## config.mk

```make
export PLATFORM = asap7
export DESIGN_NAME = tmds_encoder_mc_flat
export DESIGN_NICKNAME = d
export VERILOG_FILES = /design/src/rtl/tmds_encoder_mc_if.sv /design/src/rtl/tmds_encoder_mc.sv /design/src/flat_wrapper.sv
export SDC_FILE = /design/constraint.sdc
export NUM_CORES = 1
export LEC_CHECK = 0
export BUFFER_PORTS_ARGS = -buffer_cell BUFx4_ASAP7_75t_R
export CORE_AREA = 2 2 20.4 20.6
export CORNER = BC
export CTS_BUF_LIST = BUFx2_ASAP7_75t_R
export CTS_CLUSTER_DIAMETER = 5
export DETAILED_ROUTE_END_ITERATION = 7
export DIE_AREA = 0 0 22.4 22.6
export GPL_TIMING_DRIVEN = 0
export HOLD_SLACK_MARGIN = 6.0
export PLACE_DENSITY = 0.56
export SLEW_MARGIN = 40
export SYNTH_ARGS = -nofsm -noshare
export SYNTH_HDL_FRONTEND = slang
export SYNTH_SLANG_ARGS = --single-unit
```

## constraint.sdc

```tcl
# times in ps, capacitances in fF
create_clock -name clk -period 1080 [get_ports clk]
set_clock_uncertainty 20 [all_clocks]
set_input_delay 216 -clock clk [delete_from_list [all_inputs] [get_ports clk]]
set_output_delay 216 -clock clk [all_outputs]
set_load 1 [all_outputs]
```

## src/rtl/tmds_encoder_mc_if.sv

```systemverilog
// rtl/tmds_encoder_mc_if.sv - period/data inputs and symbol/disparity outputs of the TMDS encoder
interface tmds_encoder_mc_if #(
   parameter int NUM_CH = 3
);
   logic [2:0]          mode;
   logic [8*NUM_CH-1:0] vd;
   logic [2*NUM_CH-1:0] cd;
   logic [4*NUM_CH-1:0] ad;
   logic [10*NUM_CH-1:0] tmds;
   logic [5*NUM_CH-1:0] disp;

   modport master (output mode, vd, cd, ad, input tmds, disp);
   modport slave  (input mode, vd, cd, ad, output tmds, disp);
endinterface

```

## src/rtl/tmds_encoder_mc.sv

```systemverilog
// rtl/tmds_encoder_mc.sv - NUM_CH-lane two-stage TMDS/TERC4 encoder with HDMI guard bands
// Stage 1 builds the transition-minimised byte; stage 2 picks the symbol by period and tracks disparity.
module tmds_encoder_mc #(
   parameter int NUM_CH = 3
) (
   input logic              clk,
   input logic              rst_n,
   tmds_encoder_mc_if.slave bus
);
   localparam logic [9:0] CTRL00 = 10'b1101010100;
   localparam logic [9:0] GB_A   = 10'b1011001100;
   localparam logic [9:0] GB_B   = 10'b0100110011;

   function automatic logic [9:0] terc4(input logic [3:0] a);
      case (a)
         4'd0:    terc4 = 10'b1010011100;
         4'd1:    terc4 = 10'b1001100011;
         4'd2:    terc4 = 10'b1011100100;
         4'd3:    terc4 = 10'b1011100010;
         4'd4:    terc4 = 10'b0101110001;
         4'd5:    terc4 = 10'b0100011110;
         4'd6:    terc4 = 10'b0110001110;
         4'd7:    terc4 = 10'b0100111100;
         4'd8:    terc4 = 10'b1011001100;
         4'd9:    terc4 = 10'b0100111001;
         4'd10:   terc4 = 10'b0110011100;
         4'd11:   terc4 = 10'b1011000110;
         4'd12:   terc4 = 10'b1010001110;
         4'd13:   terc4 = 10'b1001110001;
         4'd14:   terc4 = 10'b0101100011;
         default: terc4 = 10'b1011000011;
      endcase
   endfunction

   function automatic logic [9:0] ctrl_sym(input logic [1:0] c);
      case (c)
         2'b00:   ctrl_sym = 10'b1101010100;
         2'b01:   ctrl_sym = 10'b0010101011;
         2'b10:   ctrl_sym = 10'b0101010100;
         default: ctrl_sym = 10'b1010101011;
      endcase
   endfunction

   // Period select travels with the data so stage 2 never mixes modes.
   logic [2:0] mode_q;

   always_ff @(posedge clk) begin
      if (!rst_n) mode_q <= 3'd0;
      else        mode_q <= bus.mode;
   end

   for (genvar k = 0; k < NUM_CH; k++) begin : g_lane
      logic [7:0]        vd_k;
      logic [8:0]        qm_d, qm_q;
      logic [3:0]        n1_d, n1_q;
      logic [1:0]        cd_q;
      logic [3:0]        ad_q;
      logic [9:0]        tmds_d, tmds_q;
      logic signed [4:0] cnt_d, cnt_q;
      logic signed [4:0] diff;
      logic              q8;

      assign vd_k = bus.vd[8*k +: 8];

      always_comb begin
         logic [3:0] pop;
         logic       use_xnor;
         pop = 4'd0;
         for (int i = 0; i < 8; i++) pop = pop + {3'b000, vd_k[i]};
         use_xnor = (pop > 4'd4) || (pop == 4'd4 && !vd_k[0]);
         qm_d = 9'd0;
         qm_d[0] = vd_k[0];
         for (int i = 1; i < 8; i++)
            qm_d[i] = use_xnor ? ~(qm_d[i-1] ^ vd_k[i]) : (qm_d[i-1] ^ vd_k[i]);
         qm_d[8] = ~use_xnor;
         n1_d = 4'd0;
         for (int i = 0; i < 8; i++) n1_d = n1_d + {3'b000, qm_d[i]};
      end

      // diff = N1 - N0 = 2*N1 - 8, range -8..+8
      assign diff = $signed({n1_q, 1'b0} - 5'd8);
      assign q8   = qm_q[8];

      always_comb begin
         tmds_d = ctrl_sym(cd_q);
         cnt_d  = 5'sd0;
         case (mode_q)
            3'd1: begin
               if (cnt_q == 5'sd0 || n1_q == 4'd4) begin
                  tmds_d = {~q8, q8, q8 ? qm_q[7:0] : ~qm_q[7:0]};
                  cnt_d  = q8 ? cnt_q + diff : cnt_q - diff;
               end else if ((cnt_q > 5'sd0 && n1_q > 4'd4) || (cnt_q < 5'sd0 && n1_q < 4'd4)) begin
                  tmds_d = {1'b1, q8, ~qm_q[7:0]};
                  cnt_d  = cnt_q + (q8 ? 5'sd2 : 5'sd0) - diff;
               end else begin
                  tmds_d = {1'b0, q8, qm_q[7:0]};
                  cnt_d  = cnt_q - (q8 ? 5'sd0 : 5'sd2) + diff;
               end
            end
            3'd2:    tmds_d = (k % 3 == 1) ? GB_B : GB_A;
            3'd3:    tmds_d = (k % 3 == 0) ? terc4({2'b11, cd_q}) : GB_B;
            3'd4:    tmds_d = terc4(ad_q);
            default: tmds_d = ctrl_sym(cd_q);
         endcase
      end

      always_ff @(posedge clk) begin
         if (!rst_n) begin
            qm_q   <= 9'd0;
            n1_q   <= 4'd0;
            cd_q   <= 2'b00;
            ad_q   <= 4'd0;
            tmds_q <= CTRL00;
            cnt_q  <= 5'sd0;
         end else begin
            qm_q   <= qm_d;
            n1_q   <= n1_d;
            cd_q   <= bus.cd[2*k +: 2];
            ad_q   <= bus.ad[4*k +: 4];
            tmds_q <= tmds_d;
            cnt_q  <= cnt_d;
         end
      end

      assign bus.tmds[10*k +: 10] = tmds_q;
      assign bus.disp[5*k +: 5]   = cnt_q;
   end
endmodule

```

## src/flat_wrapper.sv

```systemverilog
// flat-port wrapper written by rule: the top's interface ports become plain ports
module tmds_encoder_mc_flat 
#(
   parameter int NUM_CH = 3
)
  (clk, rst_n, bus_mode, bus_vd, bus_cd, bus_ad, bus_tmds, bus_disp);
  tmds_encoder_mc_if #(.NUM_CH(NUM_CH)) bus_i ();
  input logic clk;
  input logic rst_n;
  input wire logic [$bits(bus_i.mode)-1:0] bus_mode;
  input wire logic [$bits(bus_i.vd)-1:0] bus_vd;
  input wire logic [$bits(bus_i.cd)-1:0] bus_cd;
  input wire logic [$bits(bus_i.ad)-1:0] bus_ad;
  output wire logic [$bits(bus_i.tmds)-1:0] bus_tmds;
  output wire logic [$bits(bus_i.disp)-1:0] bus_disp;
  assign bus_i.mode = bus_mode;
  assign bus_i.vd = bus_vd;
  assign bus_i.cd = bus_cd;
  assign bus_i.ad = bus_ad;
  assign bus_tmds = bus_i.tmds;
  assign bus_disp = bus_i.disp;
  tmds_encoder_mc #(.NUM_CH(NUM_CH)) u_core (.clk(clk), .rst_n(rst_n), .bus(bus_i));
endmodule
```

### Yosys cells after proc, flatten, opt, wreduce, memory -nomap -nowiden

Memory sizes are Yosys's and may differ from the RTL's. A register that Yosys moved wholly into a read port is not among the register bits.
Cells that the tools add are included.
W data, S select, Z words.

* input bits: 47
* flip-flop bits (word level): 93
* memories kept: 3
* memory bits (read-only): 480
* output and inout bits: 45

Memories
* (no name shown): words 16, width 10, read ports 1, clocked after memory_dff 1, wr ports 0, line tmds_encoder_mc.sv:15 `case (a)`
* (no name shown): words 16, width 10, read ports 1, clocked after memory_dff 1, wr ports 0, line tmds_encoder_mc.sv:15
* (no name shown): words 16, width 10, read ports 1, clocked after memory_dff 1, wr ports 0, line tmds_encoder_mc.sv:15

* bitwise gates (word level): 51
* equal/unequal tests: 16
* magnitude comparators: 15
* add/sub/neg operators: 63
* reductions and logical operators: 29
* multiplexer cells: 55

Operator list (number)
* $pmux W10 S3: 5
* $add A4 B1 Y4: 36
* $pmux W10 S4: 2
* $mux W10: 6
* $add A5 B5 Y5: 9
* $mux W5: 9
* $sub A5 B5 Y5: 9
* $not A1 Y1: 27
* $eq A4 B3 Y1 const B: 6
* $gt A4 B3 Y1 const B: 6
* $mux W8: 3
* $not A8 Y8: 3
* $mux W1: 21
* $xor A1 B1 Y1: 21
* $gt A5 B1 Y1 const B: 3
* $logic_not A5 Y1: 3
* $lt A5 B1 Y1 const B: 3
* $sub A5 B4 Y5 const B: 3
* $add A1 B1 Y2: 6
* $lt A4 B3 Y1 const B: 3
* $mux W2: 6
* $mux W4: 3
* $logic_and A1 B1 Y1: 9
* $logic_or A1 B1 Y1: 9
* other kinds (9): 18

### Depth between registers and ports, before layout

Gate-level depths: netlist of the first run.

* word-level depth: 30
* depth in mapped cells: 22

### Least setup slack after synthesis of the first run

OpenSTA, ideal clock, no wires.

* path type: input -> register
* start: in bus_vd[16]
* end: reg u_core.g_lane[2].n1_q[2]
* arrival time: 711.9 ps
* path slack: 332.9 ps
* stages: 22
* setup time: 15.2 ps
* path buffers: 2
* data required time: 1044.8 ps
* cells stage by stage: BUFx2 XNOR2x2 INVx1 FAx1 INVx1 FAx1 INVx1 FAx1 XOR2x2 XNOR2x2 NAND3x1 AO32x1 BUFx3 XNOR2x2 FAx1 INVx1 FAx1 FAx1 INVx1 OA211x2 NAND2x1 OA211x2

* longest elaborated chain between the ends: 30

RTL lines
* from (decl): line flat_wrapper.sv:11 `input wire logic [$bits(bus_i.vd)-1:0] bus_vd;`
* parallel branches: the longest is 29 deep, another holds $add A4 B1 Y4
* $add A4 B1 Y4 (*): line tmds_encoder_mc.sv:77 `for (int i = 0; i < 8; i++) n1_d = n1_d + {3'b000, qm_d[i]};`
* to (signal assigned): line tmds_encoder_mc.sv:117 `n1_q <= n1_d;`
* to (decl): line tmds_encoder_mc.sv:55 `logic [3:0] n1_d, n1_q;`

Every way passes the cells marked *.
A chain may end at the register's enable or synchronous reset.

### Final worst setup path of the first run

* start: in bus_vd[8]
* end: reg u_core.g_lane[1].n1_q[3]

* longest elaborated chain between the ends: 30

RTL lines (line)
* parallel branches: the longest is 29 deep, another holds $add A4 B1 Y4
* $add A4 B1 Y4 (*): tmds_encoder_mc.sv:77
* to (signal assigned): tmds_encoder_mc.sv:117
* to (decl): tmds_encoder_mc.sv:55

Marked as above.

==> results.cfg, run 1 <==
[logic_synthesis]
ys.warnings.count = 1
synth.area.top_cells = DFFHQNx1 30%, XNOR2x2 9.8%, FAx1 6.7%
synth_cells = 913
synthDistinctLibCells = 39
netlist_area_um2 = 116
synth-seq-cells = 120
avgSynthCellArea_um2 = 0.127
yosysSeqAreaShare_pct = 30.1
synth_area_leader_cell = DFFHQNx1
synth_top_cell_area_share_pct = 30.1

[worst_setup_path]
worstSetupPathType = input pin to flop
critPathArrivalTime_ps = 764
worstPathCellList = BUFx4 > XNOR2x2 > INVx1 > FAx1 > INVx1 > FAx1 > INVx1 > FAx1 > OA211x2 > NOR2x2 > XNOR2x2 > INVx1 > FAx1 > FAx1 > FAx1 > INVx1 > AND3x1 > AO221x1 > AND4x1
critPathMaxStageDelay_ps = 74
crit_path_frequent_cell = FAx1
start_kind = input pin
critPathMaxFanout = 7
critical_path.endpoint_type = flop
r2r_cells = 11
cp.required_ps = 1105
cp_slowest_cell = FAx1

[placed_design]
dp_hpwl_um = 1970
port_buffers = 79
gp_congestion = 0.548

[timing]
slew_viol_final = 0
worst_pin_slew_ps = 112
min_period_ps = 739
hold_viol = 0
min_period_over_period_pct = 68.4
maxSlewHeadroom_pct = 65.1
max_freq_mhz = 1350
whs_ps = 22.1
final-setup-viol-count = 0
setup-tns-final_ps = 0
rsz0062_at_grt = false

[global_routing]
grt_pass1_wl_um = 3800
globalRouteOverflowTotal = 0
grt_pass1_vias = 7190
grt_usage_pct = 5.88
grt_max_degree = 17

[cts]
clkTransAtPathRegs_ps = 28
numCtsBuffers = 17
cts_root_buf = BUFx2
cts.hold.buffers_added = 0
tritoncts = done
postCtsSetupRepairBufs = 0
clock_latency_ps = 61
cts.htree.levels = 4
cts_resized = 0
clockBufferDepth = 2
clock-sinks = 120

[drt]
routed_wl_um = 2440
drt_iter0_markers = 190
firstDrtPassIters = 4
num_vias = 7620
postRouteAntennaNets = 0
viasPerCell = 6.56
wl_per_cell_um = 2.10
drcViolationCount = 0

[floorplan]
num_rows = 68
initial_core_util_pct = 34.6
die_w_um = 22.4
die_h_um = 22.6
ios = 92
core-area_um2 = 336
dieArea_um2 = 506

[power_and_ir_drop]
p_per_area_nw_per_um2 = 6410
total_power_mw = 0.843
leakagePower_nw = 87.4
ir_drop_mv = 1.45

[worst_hold_path]
holdPathStages = 2
hold_path_class = flop to flop

[job]
cap_violations = 0

[run_status]
status = finished clean

[layout]
nets = 1098
final_core_util_pct = 39.1
drive_gt1_share_pct = 43.1
areaGrowthSynthToFinish_pct = 13.1
antenna_cells = 0
## cells in the mapped netlist
master,instances
AND2x2,76
AND3x1,30
AND4x1,6
AO21x1,70
AO221x1,10
AO22x1,12
AO31x2,1
AO32x1,7
AO33x2,1
AOI211x1,2
AOI21x1,16
AOI221x1,1
AOI22x1,3
BUFx2,47
BUFx3,1
BUFx6f,1
DFFHQNx1,120
FAx1,38
INVx1,133
MAJx2,4
NAND2x1,43
NAND3x1,2
NOR2x1,36
NOR2x2,1
NOR3x1,1
OA211x2,33
OA21x2,40
OA222x2,1
OA22x2,1
OA31x2,1
OAI21x1,28
OAI22x1,1
OR2x2,17
OR3x1,13
OR4x1,5
TIELOx1,1
XNOR2x1,4
XNOR2x2,71
XOR2x2,35
## per-stage QoR
stage                     cells  worst slack (ps)  cell area, um^2
after global placement     1130               285              128
final                      1162               341              131
after floorplan             915               333              116
after global routing       1162               325              131
after CTS                  1162               345              131
after detailed placement   1130               284              128
## final cells by class
type,count,area (um^2)
tie cells,3,0.131
inverters,133,5.82
fillers,1668,205
flip-flops and latches,120,35.0
multi-input cells,610,71.6
repair buffers,79,8.06
well taps,136,3.97
clock inverters,15,1.88
clock buffers,17,1.24
plain buffers,49,3.66
## cells by family after synthesis
kind of cell	count (synthesis)	synth area share [%]
adders and majority gates	42	7.13
AOI/OAI and AO/OA	228	21.6
other	1	0.0377
buffers and inverters	182	8.16
and+or+nand+nor	230	17.7
xor gates and xnor gates	110	15.2
DFF	120	30.1
## worst max-delay path, delay by kind of cell
kind	cells	cell delay (ps)
fa+ha+maj	6	261
buf+inv	6	88
simple gates	3	68
compound gates	2	67
xor+xnor	2	60
## layer usage
| metal | vias up | track usage, % | wire length [um] |
|---|---|---|---|
| M6 | 0 | 0 | 0 |
| M7 | - | 0 | 0 |
| M5 | 0 | 1.84 | 93 |
| M1 | 3075 | - | - |
| M2 | 4160 | 13.0 | 996 |
| M3 | 303 | 11.8 | 1180 |
| M4 | 82 | 1.90 | 164 |
## cell usage in the layout, fill, tap and decap left out, drive strengths merged, types with 2 or more instances in the layout
cell type,n
AOI21,16
TIELO,3
AND4,6
XNOR2,75
AO221,10
AND2,76
FA,38
OR4,5
DFFHQN,120
AO32,7
AOI211,2
OAI21,28
NOR2,37
NAND3,2
AO21,70
AND3,30
AOI22,3
OA211,33
MAJ,4
OR2,17
NAND2,43
CKINVDC,2
INV,146
OR3,13
AO22,12
OA21,40
BUF,145
XOR2,35
## path summary, 6_finish.rpt
kind	start	to	slack [ps]
max	bus_vd[8]	u_core.g_lane[1].n1_q[3]$_SDFF_PN0_	341
min	flop	u_core.g_lane[2].tmds_q[8]$_SDFF_PN1_	22
max reg2reg	u_core.g_lane[1].n1_q[0]$_SDFF_PN0_	u_core.g_lane[1].cnt_q[4]$_SDFF_PN0_	683
min reg2reg	flop	u_core.g_lane[2].tmds_q[8]$_SDFF_PN1_	22
## where the power goes
| group | switching (mW) | leakage (nW) | internal, mW | total, mW |
|---|---|---|---|---|
| logic | 0.225 | 66.9 | 0.281 | 0.507 |
| clock network | 0.0788 | 1.89 | 0.0322 | 0.111 |
| registers | 0.0178 | 18.6 | 0.207 | 0.225 |
| total | 0.322 | 87.4 | 0.521 | 0.843 |
(Power assumes the default switching activity.)
==> inputs of run 2 (changes only) <==
Settings changed: ABC_AREA set to 1, CORE_AREA 2 2 20.4 20.6 to 2 2 20.1 20.3, DIE_AREA 0 0 22.4 22.6 to 0 0 22.1 22.3, PLACE_DENSITY 0.56 to 0.59.
Clock period 1080 ps to 635 ps, I/O delays scaled along.
==> run 2 against run 1 <==
Non-clock buffer count shrank 18; worst hold slack got worse by 0.21 ps; first-iteration DRC count fell by 24%.
==> results.cfg, run 2 <==
[power_and_ir_drop]
leakagePower_nw = 82.9
p_clk_share_pct = 13.8
p_int_mw = 0.807
sw_frac_of_total_pct = 40.5
total_power_mw = 1.36
combPwrFrac_pct = 57.9
seqPwrFrac_pct = 28.3
switchingPower_mw = 0.550
ir_drop_mv = 2.26
p_per_area_nw_per_um2 = 10500

[cts]
clockBufferDepth = 2
numCtsBuffers = 17
tritoncts = done
cts_root_buf = BUFx2
clkTransAtPathRegs_ps = 30
cts_resized = 0
cts.htree.levels = 4
clock-sinks = 120
cts.hold.buffers_added = 0
clock_latency_ps = 61
postCtsSetupRepairBufs = 0

[floorplan]
core-area_um2 = 326
num_rows = 67
initial_core_util_pct = 34.6
ios = 92
die_h_um = 22.3
dieArea_um2 = 493
die_w_um = 22.1

[layout]
antenna_cells = 0
areaGrowthSynthToFinish_pct = 14.2
final_common_cell = INVx1
register_area_um2 = 35.0
drive_gt1_share_pct = 33.4
layout_common_cells = 183 x INVx1, 120 x DFFHQNx1, 86 x BUFx4
multi_input_area_um2 = 68.0
nets = 1109
n_fill_cell = 1591

[worst_setup_path]
cp.required_ps = 662
rrSetupSlack_ps = 260
critPathArrivalTime_ps = 608
r2r_cells = 11
reg2reg_to = u_core.g_lane[1].cnt_q[4]$_SDFF_PN0_
start_kind = input pin
critical_path.endpoint_type = flop
cp_slowest_cell = FAx1
critPathMaxFanout = 8
worstSetupPathType = input pin to flop
critPathMaxStageDelay_ps = 60
crit_path_frequent_cell = FAx1
worstReg2RegStart = u_core.g_lane[1].n1_q[0]$_SDFF_PN0_
worstPathCellList = BUFx6f > XOR2x2 > FAx1 > FAx1 > INVx1 > MAJx2 > AOI21x1 > OR3x2 > NAND2x1 > NAND2x2 > NAND2x2 > NAND2x1 > FAx1 > FAx1 > INVx1 > FAx1 > INVx1 > OAI21x1 > NOR3x1

[logic_synthesis]
yosysMostFrequentCell = INVx1
synthArstFlopShare_pct = 0
synth_area_leader_cell = DFFHQNx1
synth_top_cell_area_share_pct = 31.0
synth.area.top_cells = DFFHQNx1 31%, XOR2x2 7.7%, INVx1 7.1%
synthDistinctLibCells = 35
avgSynthCellArea_um2 = 0.123
synth_flop_cell = DFFHQNx1
synth_cells = 917
yosysSeqAreaShare_pct = 31.0
yosys-top-cells-count = 183 x INVx1, 120 x DFFHQNx1, 73 x AO21x1
ys.warnings.count = 1
synth-seq-cells = 120
netlist_area_um2 = 113

[drt]
wl_m3_um = 1100
routed_wl_um = 2260
drcViolationCount = 0
viasPerCell = 6.38
wl_m4_um = 200
firstDrtPassIters = 4
num_vias = 7471
m2_length_um = 892
postRouteAntennaNets = 0
wl_per_cell_um = 1.93
drt_iter0_markers = 144

[timing]
slew_viol_final = 0
min_period_over_period_pct = 91.6
setup_slack_ps = 53.6
whs_ps = 21.9
rsz0062_at_grt = false
min_period_ps = 581
max_freq_mhz = 1720
hold_viol = 0
final-setup-viol-count = 0
maxSlewHeadroom_pct = 63.6
worst_pin_slew_ps = 116

[worst_hold_path]
whs_endpoint = u_core.g_lane[2].tmds_q[8]$_SDFF_PN1_
hold_path_class = flop to flop
holdPathStages = 2

[job]
cap_violations = 0

[global_routing]
globalRouteOverflowTotal = 0
grt_pass1_wl_um = 3590
grt_max_degree = 17
grt_pass1_vias = 7158
grt_usage_pct = 5.68

[placed_design]
port_buffers = 86
dp_hpwl_um = 1880
gp_congestion = 0.566
pre_cts_slack_ps = -15.3

[run_status]
status = finished clean
## run 2: changes by cell type after synthesis, moves of 6 or more
cell     change
NOR2x1      +30
NAND2x1     +15
OR3x1       -12
OA211x2     -22
OR2x2       -15
AOI21x1     +13
BUFx2       -25
XNOR2x2     -40
OAI21x1     +10
INVx1       +50
XOR2x2      +19
AND3x1       +6
AND2x2      -24
## run 2: logic make-up (layout without fill, tap and decap cells)
logic type      count (synthesis)  count (layout)  share of synthesized area (%)
fa+ha+maj                      42              42                           7.33
xor+xnor                       85              85                           12.1
flops                         120             120                           31.0
simple gates                  242             242                           19.7
buf+inv                       207             325                           8.77
compound gates                220             220                           21.1
other cells                     1               3                         0.0387
## run 2: through the flow
| step | std cells | utilization, % | TNS (ps) | cell area, um^2 |
|---|---|---|---|---|
| 3_5_place_dp | 1139 | 38.5 | -30.1 | 126 |
| 3_3_place_gp | 1139 | 38.5 | -16.8 | 126 |
| 2_1_floorplan | 919 | - | 0 | 113 |
| 4_1_cts | 1171 | 39.5 | 0 | 129 |
| 6_report | 1171 | 39.5 | 0 | 129 |
| 5_1_grt | 1171 | 39.5 | 0 | 129 |
## run 2: layer usage
| metal | GRT usage [%] | part of all wire [%] | vias to the layer above |
|---|---|---|---|
| M7 | 0 | 0 | - |
| M6 | 0 | 0 | 0 |
| M5 | 1.31 | 2.7 | 0 |
| M4 | 2.60 | 8.9 | 66 |
| M3 | 11.2 | 49 | 328 |
| M2 | 12.5 | 40 | 4043 |
| M1 | - | - | 3034 |
## run 2: worst max-delay path by stage
| stage | startpoint | end | slack, ps | cells past startpoint |
|---|---|---|---|---|
| after floorplan | bus_vd[1] | u_core.g_lane[0].n1_q[2]$_SDFF_PN0_ | 16 | 22 |
| after global placement | bus_vd[1] | u_core.g_lane[0].n1_q[2]$_SDFF_PN0_ | -11 | 20 |
| after detailed placement | bus_vd[1] | u_core.g_lane[0].n1_q[2]$_SDFF_PN0_ | -15 | 20 |
| after CTS | bus_vd[1] | u_core.g_lane[0].n1_q[3]$_SDFF_PN0_ | 53 | 19 |
| after global routing | bus_vd[1] | u_core.g_lane[0].n1_q[3]$_SDFF_PN0_ | 32 | 19 |
| final | bus_vd[1] | u_core.g_lane[0].n1_q[3]$_SDFF_PN0_ | 54 | 19 |
## run 2: critical path: cells and delay by family
kind                     cells  cell delay, ps
AO/OA/AOI/OAI                2              27
XOR/XNOR                     1              29
adder cells (fa/ha/maj)      6             261
buffers and inverters        4              56
AND/OR/NAND/NOR              6             104
## run 2: power groups by stage
stage | clock network (mW) | logic [mW] | registers, mW
2_1_floorplan | 0 | 0.708 | 0.391
3_3_place_gp | 0 | 0.786 | 0.396
3_5_place_dp | 0 | 0.789 | 0.396
4_1_cts | 0.191 | 0.791 | 0.385
5_1_grt | 0.201 | 0.823 | 0.388
6_report | 0.187 | 0.785 | 0.384
## run 2: layout make-up
cell class | instances | area share (%)
well taps | 134 | 3.03
plain buffers | 24 | 1.47
clock buffers | 17 | 0.961
tie cells | 3 | 0.102
clock inverters | 15 | 1.60
flip-flops and latches | 120 | 27.1
multi-input cells | 589 | 52.7
inverters | 183 | 6.20
repair buffers | 86 | 6.80
==> inputs of run 3 (changes only) <==
Settings changed: ABC_AREA 1 to unset, CORE_AREA 2 2 20.1 20.3 to 2 2 20.4 20.6, DIE_AREA 0 0 22.1 22.3 to 0 0 22.4 22.6, PLACE_DENSITY 0.59 to 0.58.
==> run 3 against run 2 <==
Core utilization shrank 0.25 points; final cell count shrank 0.51%; clock power is essentially flat; worst hold slack gained 1.5 ps; register-to-register slack lost 22 ps; highest routed layer unchanged; critical endpoint is now u_core.g_lane[1].n1_q[3]$_SDFF_PN0_; sequential power is essentially flat; design area grew 2.4%; largest cell class unchanged; maximum frequency shrank 5.2%; largest power group unchanged; combinational power grew 12%; total power grew 7.1%.
==> results.cfg, run 3 (synthesis results as in run 1) <==
[timing]
whs_ps = 23.4
min_period_ps = 613
slew_viol_final = 0
rsz0062_at_grt = false
hold_viol = 0
min_period_over_period_pct = 96.5
maxSlewHeadroom_pct = 64.3
max_freq_mhz = 1630
worst_pin_slew_ps = 114
final-setup-viol-count = 0

[layout]
final_common_cell = INVx1
layout_common_cells = 130 x INVx1, 120 x DFFHQNx1, 79 x BUFx4
drive_gt1_share_pct = 43.5
areaGrowthSynthToFinish_pct = 13.7
antenna_cells = 0
fin_area_um2 = 132
n_fill_cell = 1675
nets = 1101

[drt]
m2_length_um = 1030
wl_m4_um = 164
viasPerCell = 6.64
drcViolationCount = 0
wl_per_cell_um = 2.10
num_vias = 7738
firstDrtPassIters = 4
routed_wl_um = 2450
top_layer_used = M5
wl_m3_um = 1160
postRouteAntennaNets = 0
drt_iter0_markers = 224

[cts]
clockBufferDepth = 2
clkTransAtPathRegs_ps = 28
clock-sinks = 120
numCtsBuffers = 17
cts.htree.levels = 4
tritoncts = done
clock_latency_ps = 62
cts_root_buf = BUFx2

[power_and_ir_drop]
p_int_mw = 0.899
sw_frac_of_total_pct = 38.1
seqPwrFrac_pct = 26.3
p_per_area_nw_per_um2 = 11000
switchingPower_mw = 0.553
leakagePower_nw = 87.9
combPwrFrac_pct = 60.7
p_clk_share_pct = 13.0
ir_drop_mv = 2.92

[floorplan]
die_h_um = 22.6
core-area_um2 = 336
die_w_um = 22.4
dieArea_um2 = 506
ios = 92
initial_core_util_pct = 34.6
num_rows = 68

[worst_setup_path]
critPathArrivalTime_ps = 640
worstReg2RegStart = u_core.g_lane[1].n1_q[0]$_SDFF_PN0_
reg2reg_to = u_core.g_lane[1].cnt_q[4]$_SDFF_PN0_
cp.required_ps = 662
r2r_cells = 11
start_kind = input pin
crit_path_end = u_core.g_lane[1].n1_q[3]$_SDFF_PN0_
critical_path.endpoint_type = flop
rrSetupSlack_ps = 237
critPathMaxFanout = 7
worstSetupPathType = input pin to flop
worstSetupStartpoint = bus_vd[8]

[placed_design]
gp_congestion = 0.543
port_buffers = 79
dp_hpwl_um = 1970
place_area_um2 = 128

[global_routing]
grt_max_degree = 17
grt_usage_pct = 5.83
grt_pass1_wl_um = 3780
grt_pass1_vias = 7231
globalRouteOverflowTotal = 0

[job]
cap_violations = 0

[run_status]
status = finished clean

[worst_hold_path]
hold_path_class = flop to flop
==> run 3: metal layers <==
layer  track usage, %  up-vias
M1                  -     3081
M2               13.6     4235
M3               11.3      339
M4               1.68       83
M5               1.88        0
M6                  0        0
M7                  0        -
==> run 3: worst max-delay path: stages <==
cell,delay [ps]
BUFx4,19
XNOR2x2,30
INVx2,8
FAx1,29
INVx1,14
FAx1,33
INVx1,13
FAx1,46
OA211x2,45
NOR2x2,19
XNOR2x2,33
INVx2,8
FAx1,42
FAx1,33
FAx1,38
BUFx3,19
BUFx3,13
NOR3x1,7
OA21x2,16
AO221x1,18
AND4x1,27
==> run 3: worst min path at each step <==
stage / startpoint / to / cells past startpoint / slack [ps]
after floorplan: flop / u_core.g_lane[2].tmds_q[8]$_SDFF_PN1_ / 2 / 24
after global placement: flop / u_core.g_lane[2].tmds_q[8]$_SDFF_PN1_ / 2 / 24
after detailed placement: flop / u_core.g_lane[2].tmds_q[8]$_SDFF_PN1_ / 2 / 25
after CTS: flop / u_core.g_lane[2].tmds_q[8]$_SDFF_PN1_ / 2 / 23
after global routing: flop / u_core.g_lane[2].tmds_q[8]$_SDFF_PN1_ / 2 / 24
final: flop / u_core.g_lane[2].tmds_q[8]$_SDFF_PN1_ / 2 / 23
==> run 3: power groups by stage <==
stage	clock network, mW	registers, mW	logic (mW)
floorplan	0	0.389	0.780
global placement	0	0.393	0.863
detailed placement	0	0.394	0.867
CTS	0.192	0.382	0.870
global route	0.202	0.385	0.922
finish	0.189	0.382	0.881
==> run 3: layout make-up <==
type	count	area (um^2)	share of cell area (%)
multi-input combinational	610	71.6	54.2
sequential	120	35.0	26.5
timing repair buffer	82	8.33	6.30
inverter	133	5.86	4.44
tap	136	3.97	3.00
buffer	49	3.85	2.91
clock inverter	15	2.07	1.57
clock buffer	17	1.24	0.938
tie	3	0.131	0.0994
==> run 3: stage by stage <==
stage               util (%)  std cells  setup TNS [ps]  total power, mW  worst slack (ps)
finish                  39.3       1165               0             1.45              21.9
global route            39.3       1165               0             1.51              5.17
global placement        38.2       1130            -235             1.26             -59.3
floorplan                  -        915           -14.3             1.17             -9.72
detailed placement      38.2       1130            -255             1.26             -63.4
CTS                     39.2       1162               0             1.44             0.115
==> run 3: repair_timing <==
action / 4_1_cts / 5_1_grt
resized for setup: 0 / 0
endpoints found under the setup margin: 0 / 2
setup buffers: 0 / 3
hold buffers: 0 / 0
